## config.mk

```make
export PLATFORM = asap7
export DESIGN_NAME = cp0_exc
export DESIGN_NICKNAME = d
export VERILOG_FILES = /design/src/rtl/cp0_exc.sv
export SDC_FILE = /design/constraint.sdc
export NUM_CORES = 1
export LEC_CHECK = 0
export ABC_AREA = 1
export BUFFER_PORTS_ARGS = -buffer_cell BUFx2_ASAP7_75t_R
export CORE_UTILIZATION = 50
export CORNER = BC
export CTS_CLUSTER_SIZE = 25
export DETAILED_ROUTE_END_ITERATION = 8
export HOLD_SLACK_MARGIN = 3.0
export PLACE_DENSITY = 0.74
export SKIP_CTS_REPAIR_TIMING = 1
export SYNTH_ARGS = -nofsm -noshare
export SYNTH_HDL_FRONTEND = slang
export SYNTH_SLANG_ARGS = --single-unit
```

## constraint.sdc

```tcl
# times in ps, capacitances in fF
create_clock -name clk -period 321 [get_ports clk]
set_clock_uncertainty 15 [all_clocks]
set_input_delay 16.05 -clock clk [delete_from_list [all_inputs] [get_ports clk]]
set_output_delay 16.05 -clock clk [all_outputs]
set_load 5 [all_outputs]
```

## src/rtl/cp0_exc.sv

```systemverilog
// MIPS-style CP0 exception unit: Status/Cause/EPC registers, event priority and pipeline redirect.
// Optional Count/Compare timer is built when macro CP0_TIMER_EN is defined.
module cp0_exc #(
  parameter logic [31:0] EXC_VECTOR = 32'hBFC0_0380
) (
  input  logic        clk,
  input  logic        rst,
  input  logic        ex_valid,
  input  logic [31:0] ex_pc,
  input  logic        ex_in_delay,
  input  logic        ex_overflow,
  input  logic        ex_ri,
  input  logic        ex_syscall,
  input  logic        ex_break,
  input  logic        ex_eret,
  input  logic        ex_mtc0,
  input  logic [4:0]  cp0_addr,
  input  logic [31:0] cp0_wdata,
  output logic [31:0] cp0_rdata,
  input  logic [5:0]  hw_int,
  output logic        flush,
  output logic [31:0] exc_pc
);

  localparam logic [4:0] ADDR_COUNT   = 5'd9;
  localparam logic [4:0] ADDR_COMPARE = 5'd11;
  localparam logic [4:0] ADDR_STATUS  = 5'd12;
  localparam logic [4:0] ADDR_CAUSE   = 5'd13;
  localparam logic [4:0] ADDR_EPC     = 5'd14;

  localparam logic [4:0] CODE_INT = 5'h00;
  localparam logic [4:0] CODE_RI  = 5'h0A;
  localparam logic [4:0] CODE_OV  = 5'h0C;
  localparam logic [4:0] CODE_SYS = 5'h08;
  localparam logic [4:0] CODE_BP  = 5'h09;

  logic [7:0]  r_im;
  logic        r_exl;
  logic        r_ie;
  logic        r_bd;
  logic [5:0]  r_ip_hw;
  logic [1:0]  r_ip_sw;
  logic [4:0]  r_exccode;
  logic [31:0] r_epc;

  logic        w_ti;
  logic [7:0]  w_ip;
  logic [31:0] w_status;
  logic [31:0] w_cause;
  logic        w_int_pend;
  logic        w_exc;
  logic [4:0]  w_code;
  logic        w_eret;
  logic        w_mtc0;

  // The timer interrupt shares IP7 with hw_int[5].
  assign w_ip     = {r_ip_hw[5] | w_ti, r_ip_hw[4:0], r_ip_sw};
  assign w_status = {9'd0, 1'b1, 6'd0, r_im, 6'd0, r_exl, r_ie};
  assign w_cause  = {r_bd, w_ti, 14'd0, w_ip, 1'b0, r_exccode, 2'b00};

  assign w_int_pend = r_ie & ~r_exl & (|(w_ip & r_im)) & ex_valid;

  always_comb begin
    w_exc  = 1'b1;
    w_code = CODE_INT;
    if (w_int_pend) begin
      w_code = CODE_INT;
    end else if (ex_valid && ex_ri) begin
      w_code = CODE_RI;
    end else if (ex_valid && ex_overflow) begin
      w_code = CODE_OV;
    end else if (ex_valid && ex_syscall) begin
      w_code = CODE_SYS;
    end else if (ex_valid && ex_break) begin
      w_code = CODE_BP;
    end else begin
      w_exc = 1'b0;
    end
  end

  assign w_eret = ex_valid & ex_eret & ~w_exc;
  assign w_mtc0 = ex_valid & ex_mtc0 & ~w_exc & ~w_eret;

  always_comb begin
    flush  = 1'b0;
    exc_pc = 32'd0;
    if (!rst) begin
      if (w_exc) begin
        flush  = 1'b1;
        exc_pc = EXC_VECTOR;
      end else if (w_eret) begin
        flush  = 1'b1;
        exc_pc = r_epc;
      end
    end
  end

  always_ff @(posedge clk) begin
    if (rst) begin
      r_im      <= 8'd0;
      r_exl     <= 1'b0;
      r_ie      <= 1'b0;
      r_bd      <= 1'b0;
      r_ip_hw   <= 6'd0;
      r_ip_sw   <= 2'd0;
      r_exccode <= 5'd0;
      r_epc     <= 32'd0;
    end else begin
      r_ip_hw <= hw_int;
      if (w_exc) begin
        r_exccode <= w_code;
        // A nested exception keeps the original return address.
        if (!r_exl) begin
          r_epc <= ex_in_delay ? (ex_pc - 32'd4) : ex_pc;
          r_bd  <= ex_in_delay;
          r_exl <= 1'b1;
        end
      end else if (w_eret) begin
        r_exl <= 1'b0;
      end else if (w_mtc0) begin
        case (cp0_addr)
          ADDR_STATUS: begin
            r_im  <= cp0_wdata[15:8];
            r_exl <= cp0_wdata[1];
            r_ie  <= cp0_wdata[0];
          end
          ADDR_CAUSE: r_ip_sw <= cp0_wdata[9:8];
          ADDR_EPC:   r_epc   <= cp0_wdata;
          default: ;
        endcase
      end
    end
  end

`ifdef CP0_TIMER_EN
  logic [31:0] r_count;
  logic [31:0] r_compare;
  logic        r_tick;
  logic        r_ti;

  assign w_ti = r_ti;

  // Count advances on every second cycle; software writes take precedence.
  always_ff @(posedge clk) begin
    if (rst) begin
      r_count   <= 32'd0;
      r_compare <= 32'd0;
      r_tick    <= 1'b0;
      r_ti      <= 1'b0;
    end else begin
      r_tick <= ~r_tick;
      if (w_mtc0 && (cp0_addr == ADDR_COUNT)) begin
        r_count <= cp0_wdata;
      end else if (r_tick) begin
        r_count <= r_count + 32'd1;
      end
      if (w_mtc0 && (cp0_addr == ADDR_COMPARE)) begin
        r_compare <= cp0_wdata;
        r_ti      <= 1'b0;
      end else if (r_count == r_compare) begin
        r_ti <= 1'b1;
      end
    end
  end

  always_comb begin
    cp0_rdata = 32'd0;
    case (cp0_addr)
      ADDR_COUNT:   cp0_rdata = r_count;
      ADDR_COMPARE: cp0_rdata = r_compare;
      ADDR_STATUS:  cp0_rdata = w_status;
      ADDR_CAUSE:   cp0_rdata = w_cause;
      ADDR_EPC:     cp0_rdata = r_epc;
      default:      cp0_rdata = 32'd0;
    endcase
  end
`else
  assign w_ti = 1'b0;

  always_comb begin
    cp0_rdata = 32'd0;
    case (cp0_addr)
      ADDR_STATUS: cp0_rdata = w_status;
      ADDR_CAUSE:  cp0_rdata = w_cause;
      ADDR_EPC:    cp0_rdata = r_epc;
      default:     cp0_rdata = 32'd0;
    endcase
  end
`endif

endmodule

```

==> flow_metrics.py, run 1 <==
metrics = {
    "critical_path": {
        "cpPeakStageDelay_ps": 56,
        "critPathRequiredTime_ps": 290,
        "critical_path_class": "register to output port",
        "crit_path_cell_trace": "NOR2x1 > NOR2x1 > NAND2x1 > OAI21x1 > NAND2x2 > OR3x2 > BUFx6f > NOR2x1 > BUFx2",
        "crit_arrival_ps": 282,
        "worstPathMaxFanout": 16,
        "critPathLaunchType": "register",
        "endpoint_kind": "output port",
        "crit_top_cell": "NOR2x1",
        "path_delay_family": "simple AND/OR/NAND/NOR gates",
        "cpMaxStageDelayCell": "DFFHQNx1",
        "critPathBufInv": 2,
    },
    "timing": {
        "final_hold_viol_count": 0,
        "max_slew_margin": 0.502,
        "min_period_ps": 313,
        "drv_slew": 0,
        "setup_viol": 0,
        "period_share": 0.976,
        "hold_ws_ps": 2.33,
        "tightest_slew_ps": 159,
        "fmax_ghz": 3.19,
    },
    "floorplanning": {
        "core_um2": 138,
        "die_h_um": 13.9,
        "io_pins": 150,
        "die-width_um": 13.9,
        "rows": 43,
        "die-area_um2": 194,
        "start_util": 0.514,
    },
    "synthesis": {
        "yosysWarnings": 1,
        "syn_area_per_cell_um2": 0.112,
        "synth_cells": 634,
        "syn_area_um2": 71.0,
        "ys_seq_area_frac": 0.226,
        "ys_types": 34,
        "ys_seq_elements": 55,
        "syn_nets": 719,
    },
    "final_layout": {
        "final_common_cell": "BUFx2",
        "final_cells": 982,
        "final_util": 0.667,
        "final_area_um2": 92.0,
        "finalNetCount": 980,
        "drive_gt1_frac": 0.415,
        "antenna_cells": 0,
        "areaGrowthSynthToFinish_pct": 29.6,
        "final_cell_mix": "BUFx2 (277), NOR2x1 (137), INVx1 (90)",
    },
    "clock_network": {
        "cts_buffer_depth": 2,
        "clk_pin_slew_worst_paths_ps": 23,
        "cts.sinks": 55,
        "clock_latency_ps": 46,
        "htree_levels": 2,
        "tritoncts": "built",
        "cts-root-buf": "BUFx4",
        "cts_made_buffers": 5,
    },
    "detailed_routing": {
        "routedWlPerCell_um": 1.90,
        "routed_via_density": 6.57,
        "drt-initial-drc-count": 125,
        "drtAntennaViolNets": 0,
        "wirelength_um": 1860,
        "dr.pass1.iters": 4,
        "drc": 0,
        "vias": 6452,
    },
    "power_and_ir_drop": {
        "pwr-share-clk": 0.178,
        "share_seq_of_total_power": 0.404,
        "combinationalPowerShare": 0.419,
        "ir_drop_mv": 3.18,
        "internal_power_mw": 0.461,
        "leakagePower_nw": 52.7,
        "powerDensity_mw_per_mm2": 8010,
        "sw_frac_of_total": 0.374,
        "p_total_mw": 0.737,
        "p_switching_mw": 0.275,
    },
    "global_route": {
        "grt_overflow": 0,
        "grt_max_degree": 50,
        "grt_pass1_vias": 5461,
        "grt.total_usage": 0.106,
        "grt_pass1_wl_um": 2630,
    },
    "worst_hold_path": {
        "hold_path_class": "primary input to register",
    },
    "placed_design": {
        "io_buffer_count": 149,
        "gp_congestion": 0.603,
        "dp_hpwl_um": 1430,
        "placed_cells": 847,
        "placed_area_um2": 82.0,
    },
    "flow_run": {
        "cap_violations": 0,
    },
    "status": {
        "status": "finished, final reports clean",
    },
}
layout make-up:
| type | instances | area [um2] |
|---|---|---|
| fillers | 714 | 46.0 |
| inverters | 92 | 4.05 |
| clock buffers | 6 | 0.583 |
| well taps | 86 | 2.51 |
| repair buffers | 287 | 21.1 |
| multi-input cells | 454 | 47.5 |
| flip-flops and latches | 55 | 16.0 |
| clock inverters | 2 | 0.146 |
final timing paths:
check / slack [ps] / endpoint / cells past startpoint / from
setup / recovery: 8 / exc_pc[20] / 9 / r_im[0]
hold / removal: 2 / r_epc[21] / 6 / ex_pc[21]
setup reg to reg: 30 / r_epc[22] / 12 / r_im[0]
hold reg to reg: 22 / r_ie / 1 / r_ie
routing by layer:
layer,global-route usage,up-vias,routed length (um)
M7,0,-,0
M6,0,0,1
M5,0.0458,2,120
M4,0.0279,125,233
M3,0.202,493,869
M2,0.244,3282,636
M1,-,2550,-
power groups by stage:
stage / clock network (mW) / registers (mW) / logic, mW
final: 0.131 / 0.297 / 0.308
after global routing: 0.137 / 0.299 / 0.321
after CTS: 0.131 / 0.297 / 0.270
after detailed placement: 0 / 0.308 / 0.269
after global placement: 0 / 0.307 / 0.267
after floorplan: 0 / 0.306 / 0.214
synth_stat cells:
| cell type | n | share of area |
|---|---|---|
| OR3x1 | 1 | 0.0012 |
| XNOR2x2 | 8 | 0.018 |
| NAND3x1 | 10 | 0.023 |
| AND2x4 | 1 | 0.0021 |
| AO21x1 | 24 | 0.030 |
| BUFx3 | 4 | 0.0049 |
| OA21x2 | 18 | 0.026 |
| AND3x4 | 1 | 0.0029 |
| AOI21x1 | 26 | 0.043 |
| AND4x1 | 2 | 0.0029 |
| AND2x2 | 21 | 0.026 |
| AO221x1 | 8 | 0.016 |
| AO32x1 | 7 | 0.012 |
| AND3x1 | 27 | 0.033 |
| OAI21x1 | 64 | 0.11 |
| NOR3x1 | 10 | 0.023 |
| OR4x1 | 2 | 0.0029 |
| OA211x2 | 1 | 0.0016 |
| XOR2x2 | 5 | 0.011 |
| BUFx6f | 10 | 0.021 |
| BUFx12 | 1 | 0.0033 |
| AND5x1 | 1 | 0.0016 |
| NAND2x1 | 56 | 0.069 |
| NOR2x2 | 15 | 0.031 |
| INVx2 | 1 | 0.00082 |
| BUFx2 | 17 | 0.017 |
| NOR2x1 | 137 | 0.17 |
| NAND3x2 | 1 | 0.0041 |
| BUFx4f | 1 | 0.0016 |
| DFFHQNx1 | 55 | 0.23 |
| AND4x2 | 1 | 0.0016 |
| NAND2x2 | 2 | 0.0041 |
| OAI22x1 | 5 | 0.010 |
| INVx1 | 91 | 0.056 |
registers in the layout, summed over array words and instances, names as in the netlist:
signal     count
r_epc         32
r_im           8
r_ip_hw        6
r_exccode      4
r_ip_sw        2
r_bd           1
r_exl          1
r_ie           1
stage by stage:
step                setup TNS (ps)  setup slack [ps]
CTS                              0             0.226
finish                           0              7.78
detailed placement               0              52.4
global route                -0.831            -0.727
floorplan                        0              77.7
global placement                 0              54.8
tightest hold or removal path, delay by kind of cell:
kind	cells	cell delay (ps)
AO/OA/AOI/OAI	3	29
buffers and inverters	2	22
AND/OR/NAND/NOR	1	7
cell families (layout without fill, tap and decap cells):
logic type	after synthesis	in the layout	synth area share
simple gates	288	288	0.397
compound gates	153	153	0.243
buf+inv	125	387	0.105
flops	55	55	0.226
xor+xnor	13	13	0.0294
(Power assumes the default switching activity.)
==> run 2: changes to the inputs <==
--- a/config.mk
+++ b/config.mk
@@ -5,14 +5,14 @@
 export SDC_FILE = /design/constraint.sdc
 export NUM_CORES = 1
 export LEC_CHECK = 0
-export ABC_AREA = 1
+export ABC_AREA = 0
 export BUFFER_PORTS_ARGS = -buffer_cell BUFx2_ASAP7_75t_R
 export CORE_UTILIZATION = 50
 export CORNER = BC
 export CTS_CLUSTER_SIZE = 25
 export DETAILED_ROUTE_END_ITERATION = 8
 export HOLD_SLACK_MARGIN = 3.0
-export PLACE_DENSITY = 0.74
+export PLACE_DENSITY = 0.77
 export SKIP_CTS_REPAIR_TIMING = 1
 export SYNTH_ARGS = -nofsm -noshare
 export SYNTH_HDL_FRONTEND = slang
==> flow_metrics.py, run 2 <==
metrics = {
    "status": {
        "status": "finished with violations",
        "violations": "negative hold slack",
    },
    "clock_network": {
        "cts_buffer_depth": 2,
        "tritoncts": "built",
        "clock_latency_ps": 46,
        "cts.sinks": 55,
        "clk_pin_slew_worst_paths_ps": 39,
        "cts-root-buf": "BUFx2",
        "htree_levels": 2,
        "cts_made_buffers": 5,
    },
    "synthesis": {
        "synthAdderAreaFrac": 0,
        "synth_compound_area_frac": 0.254,
        "synth_area_leaders": "DFFHQNx1 (28%), NOR2x1 (8.6%), OA211x2 (6.0%)",
        "syn_nets": 546,
        "ys_seq_area_frac": 0.283,
        "synth_comb_area_leader": "simple AND/OR/NAND/NOR gates",
        "ys_types": 35,
        "synthSimpleGateAreaFrac": 0.328,
        "synth_flop_cell": "DFFHQNx1",
        "yosys-top-cells-count": "NOR2x1 (56), DFFHQNx1 (55), NAND2x1 (36)",
        "synth_xor_area_frac": 0.0654,
        "async_flop_share": 0,
        "yosys.area.top_type": "DFFHQNx1",
        "syn_area_per_cell_um2": 0.123,
        "syn_area_um2": 56.7,
        "yosysWarnings": 1,
        "ys_seq_elements": 55,
        "yosys.area.top_type_share": 0.283,
        "yosysMostFrequentCell": "NOR2x1",
        "synth_cells": 461,
    },
    "flow_run": {
        "cap_violations": 0,
    },
    "critical_path": {
        "cpMaxStageDelayCell": "DFFHQNx1",
        "worstPathMaxFanout": 17,
        "critPathBufInv": 2,
        "crit_path_cell_trace": "OA22x2 > AND4x1 > OA21x2 > AO21x2 > INVx2 > OA21x2 > BUFx2",
        "critical_path_class": "register to output port",
        "timing.rr.start": "r_im[5]",
        "crit_arrival_ps": 280,
        "path_delay_family": "compound AO/OA/AOI/OAI gates",
        "critPathRequiredTime_ps": 290,
        "endpoint_kind": "output port",
        "reg2reg_depth": 7,
        "rr_endpoint": "r_epc[30]",
        "cpPeakStageDelay_ps": 49,
        "critPathLaunchType": "register",
        "crit_top_cell": "OA21x2",
        "ff2ff_setup_slack_ps": 38,
    },
    "placed_design": {
        "gp_congestion": 0.562,
        "placed_area_um2": 67.4,
        "dp_hpwl_um": 1140,
        "io_buffer_count": 149,
    },
    "power_and_ir_drop": {
        "powerDensity_mw_per_mm2": 7910,
        "ir_drop_mv": 4.25,
        "leakagePower_nw": 49.1,
        "p_total_mw": 0.615,
    },
    "floorplanning": {
        "die-area_um2": 160,
        "rows": 39,
        "io_pins": 150,
        "die_h_um": 12.6,
        "core_um2": 111,
        "die-width_um": 12.6,
        "start_util": 0.508,
    },
    "timing": {
        "period_share": 0.969,
        "hold_ws_ps": -13.3,
        "drv_slew": 0,
        "final_hold_viol_count": 8,
        "fmax_ghz": 3.22,
        "grt_setup_unrepaired": "false",
        "max_slew_margin": 0.487,
        "min_period_ps": 311,
        "setup_viol": 0,
        "tightest_slew_ps": 164,
    },
    "global_route": {
        "grt_max_degree": 37,
        "grt_pass1_vias": 4537,
        "grt.total_usage": 0.107,
        "grt_overflow": 0,
        "grt_pass1_wl_um": 2250,
    },
    "detailed_routing": {
        "wl_m4_um": 171,
        "m2_length_um": 566,
        "vias": 5594,
        "routedWlPerCell_um": 2.00,
        "routed-wl-m3_um": 768,
        "drt-initial-drc-count": 124,
        "wirelength_um": 1590,
        "dr.pass1.iters": 4,
        "drtAntennaViolNets": 0,
        "drc": 0,
        "routed_via_density": 7.03,
    },
    "final_layout": {
        "ff_latch_area_um2": 16.0,
        "final_area_um2": 77.8,
        "drive_gt1_frac": 0.586,
        "final_common_cell": "BUFx2",
        "areaGrowthSynthToFinish_pct": 37.2,
        "multiInputGateArea_um2": 36.7,
        "largest_register_ff_count": 32,
        "final_cell_mix": "BUFx2 (288), NOR2x1 (56), DFFHQNx1 (55)",
        "antenna_cells": 0,
        "top_register": "r_epc",
        "fillers": 574,
        "finalNetCount": 802,
        "top_regs": "r_epc x32, r_im x8, r_ip_hw x6",
    },
    "worst_hold_path": {
        "hold_path_depth": 4,
        "hold_path_class": "primary input to register",
        "holdCritStartpoint": "ex_pc[27]",
        "hold_path_end": "r_epc[27]",
    },
}
==> run 2: worst reg2reg max path, stage delays in order, from the launching register on <==
cell and delay, ps:
DFFHQNx1 49, OA22x2 22, AND4x1 32, OA22x2 29
OAI21x1 42, OA211x2 55, AO32x2 27, BUFx2 14
==> run 2: how the worst max path moves through the flow <==
stage                 start    endpoint  slack, ps  depth (start not counted)
detailed placement  r_im[2]  exc_pc[24]         54                          7
floorplan           r_im[1]  exc_pc[23]         82                          8
global placement    r_im[2]   r_epc[30]         58                          6
finish              r_im[5]  exc_pc[24]         10                          7
global route        r_im[4]  exc_pc[26]          2                          7
CTS                 r_im[2]  exc_pc[24]       -0.7                          7
==> run 2: per-layer routing <==
layer	track usage	share of wire
M2	0.255	0.36
M3	0.202	0.48
M4	0.0279	0.11
M5	0.0362	0.053
M6	0	0
M7	0	0
==> run 2: per-stage QoR <==
step                      std cells  worst slack [ps]  setup TNS, ps  utilization
after floorplan                 461              82.2              0            -
after global placement          655              57.7              0        0.605
after detailed placement        655              54.1              0        0.605
after CTS                       663            -0.682          -2.50        0.610
after global routing            796              2.33              0        0.698
final                           796              10.1              0        0.698
==> run 2: layout make-up <==
cell class | instances | share of cell area
multi-input combinational | 344 | 0.472
clock inverter | 2 | 0.00263
tap | 78 | 0.0293
clock buffer | 6 | 0.00563
inverter | 24 | 0.0137
sequential | 55 | 0.206
timing repair buffer | 287 | 0.271
==> run 2: cells by family (layout without fill, tap and decap cells) <==
kind of cell,after synthesis,count (layout)
AND/OR/NAND/NOR,199,199
AO/OA/AOI/OAI,122,122
buffers and inverters,62,319
flip-flops,55,55
XOR/XNOR,23,23
==> run 2: where the power goes <==
group | internal [mW] | total [mW] | switching [mW]
combinational | 0.104 | 0.197 | 0.0935
sequential | 0.278 | 0.296 | 0.0181
clock | 0.0316 | 0.122 | 0.0900
==> run 3: changes to the inputs <==
--- a/config.mk
+++ b/config.mk
@@ -7,12 +7,12 @@
 export LEC_CHECK = 0
 export ABC_AREA = 0
 export BUFFER_PORTS_ARGS = -buffer_cell BUFx2_ASAP7_75t_R
-export CORE_UTILIZATION = 50
+export CORE_UTILIZATION = 52
 export CORNER = BC
 export CTS_CLUSTER_SIZE = 25
 export DETAILED_ROUTE_END_ITERATION = 8
 export HOLD_SLACK_MARGIN = 3.0
-export PLACE_DENSITY = 0.77
+export PLACE_DENSITY = 0.79
 export SKIP_CTS_REPAIR_TIMING = 1
 export SYNTH_ARGS = -nofsm -noshare
 export SYNTH_HDL_FRONTEND = slang
==> flow_metrics.py, run 3 (synthesis results as in run 2) <==
metrics = {
    "timing": {
        "hold_ws_ps": -8.45,
        "final_hold_viol_count": 2,
        "setup_viol": 0,
        "min_period_ps": 310,
        "grt_setup_unrepaired": "false",
        "max_slew_margin": 0.606,
        "period_share": 0.967,
        "setup_tns_ps": 0,
        "tightest_slew_ps": 126,
        "fmax_ghz": 3.22,
        "drv_slew": 0,
    },
    "clock_network": {
        "htree_levels": 2,
        "cts-root-buf": "BUFx2",
        "cts.sinks": 55,
        "tritoncts": "built",
        "cts_buffer_depth": 2,
        "cts_made_buffers": 5,
        "clk_pin_slew_worst_paths_ps": 37,
        "clock_latency_ps": 45,
    },
    "detailed_routing": {
        "highest_layer": "M5",
        "drt-initial-drc-count": 161,
        "routed_via_density": 7.00,
        "drtAntennaViolNets": 0,
        "vias": 5584,
        "routed-wl-m3_um": 774,
        "routedWlPerCell_um": 2.01,
        "m2_length_um": 552,
        "drc": 0,
        "wirelength_um": 1600,
        "wl_m4_um": 187,
        "dr.pass1.iters": 4,
    },
    "placed_design": {
        "placed_area_um2": 67.4,
        "dp_hpwl_um": 1150,
        "gp_congestion": 0.571,
        "placed_cells": 654,
        "io_buffer_count": 149,
    },
    "critical_path": {
        "critPathLaunchType": "register",
        "crit_path_end": "exc_pc[23]",
        "worstPathMaxFanout": 17,
        "crit_path_cell_trace": "INVx1 > OR3x1 > OA21x2 > AO21x2 > INVx2 > OA21x2 > BUFx2",
        "cp.depth": 7,
        "crit_path_start": "r_exl",
        "path_delay_family": "compound AO/OA/AOI/OAI gates",
        "timing.rr.start": "r_im[1]",
        "rr_endpoint": "r_epc[22]",
        "cpMaxStageDelayCell": "DFFHQNx1",
        "critical_path_class": "register to output port",
        "ff2ff_setup_slack_ps": 37,
        "critPathBufInv": 3,
        "cpPeakStageDelay_ps": 49,
        "crit_arrival_ps": 279,
        "reg2reg_depth": 9,
        "endpoint_kind": "output port",
        "crit_top_cell": "OA21x2",
        "critPathRequiredTime_ps": 290,
    },
    "final_layout": {
        "final_cells": 798,
        "top_regs": "r_epc x32, r_im x8, r_ip_hw x6",
        "fillers": 526,
        "final_common_cell": "BUFx2",
        "largest_register_ff_count": 32,
        "areaGrowthSynthToFinish_pct": 37.8,
        "final_area_um2": 78.0,
        "final_cell_mix": "BUFx2 (289), NOR2x1 (56), DFFHQNx1 (55)",
        "top_register": "r_epc",
        "drive_gt1_frac": 0.589,
        "antenna_cells": 0,
        "finalNetCount": 807,
    },
    "worst_hold_path": {
        "hold_path_class": "primary input to register",
    },
    "floorplanning": {
        "core_um2": 106,
        "die-width_um": 12.4,
        "start_util": 0.533,
        "rows": 38,
        "io_pins": 150,
        "die-area_um2": 155,
        "die_h_um": 12.4,
    },
    "global_route": {
        "grt_pass1_wl_um": 2240,
        "grt_max_degree": 56,
        "grt_pass1_vias": 4668,
        "grt_overflow": 0,
        "grt.total_usage": 0.112,
    },
    "flow_run": {
        "cap_violations": 0,
    },
    "power_and_ir_drop": {
        "ir_drop_mv": 3.56,
        "p_total_mw": 0.606,
        "powerDensity_mw_per_mm2": 7760,
        "leakagePower_nw": 49.3,
    },
    "status": {
        "violations": "negative hold slack",
        "status": "finished with violations",
    },
}
==> run 3: cell count changes in the layout (fill, tap and decap cells not counted), sizes merged <==
cell	before	now
BUF	293	298
INV	26	25
==> run 3: cell type report <==
class / count / area (um2) / share of cell area
Inverter: 24 / 1.06 / 0.0136
Clock buffer: 6 / 0.437 / 0.00560
Clock inverter: 1 / 0.0729 / 0.000934
Multi-Input combinational cell: 344 / 36.7 / 0.470
Tap cell: 76 / 2.22 / 0.0284
Timing Repair Buffer: 292 / 21.5 / 0.276
Sequential cell: 55 / 16.0 / 0.205
==> run 3: per-stage QoR <==
stage | utilization | hold slack [ps] | setup slack [ps]
2_1_floorplan | - | 3.20 | 82.2
3_3_place_gp | 0.634 | 14.9 | 56.6
3_5_place_dp | 0.634 | 14.9 | 53.5
4_1_cts | 0.639 | -35.4 | 2.38
5_1_grt | 0.734 | -9.23 | 5.79
6_report | 0.734 | -8.45 | 10.7
==> run 3: how the worst min path moves through the flow <==
stage          slack [ps]  cells after the start    endpoint         start
6_report               -8                      3    r_epc[2]  cp0_wdata[2]
5_1_grt                -9                      3    r_epc[2]  cp0_wdata[2]
4_1_cts               -35                      2  r_ip_hw[2]     hw_int[2]
3_5_place_dp           15                      2  r_ip_hw[4]     hw_int[4]
3_3_place_gp           15                      2  r_ip_hw[2]     hw_int[2]
2_1_floorplan           3                      1  r_ip_hw[0]     hw_int[0]
==> run 3: worst register-to-register path: stages, from the launching register on <==
cell and delay [ps]:
DFFHQNx1 48, OA22x2 21, AND4x1 31, OAI21x1 19, BUFx6f 20, OA21x2 39, OR4x1 44, BUFx2 15
NAND3x1 10, BUFx2 15
==> run 3: routing by layer <==
layer,vias up,GRT usage
M1,2161,-
M2,2878,0.255
M3,448,0.217
M4,97,0.0392
M5,0,0.0395
M6,0,0
M7,-,0
==> run 3: report_power, final <==
group / switching (mW) / internal (mW) / total, mW
logic: 0.0942 / 0.105 / 0.199
clock network: 0.0827 / 0.0273 / 0.110
registers: 0.0183 / 0.278 / 0.296
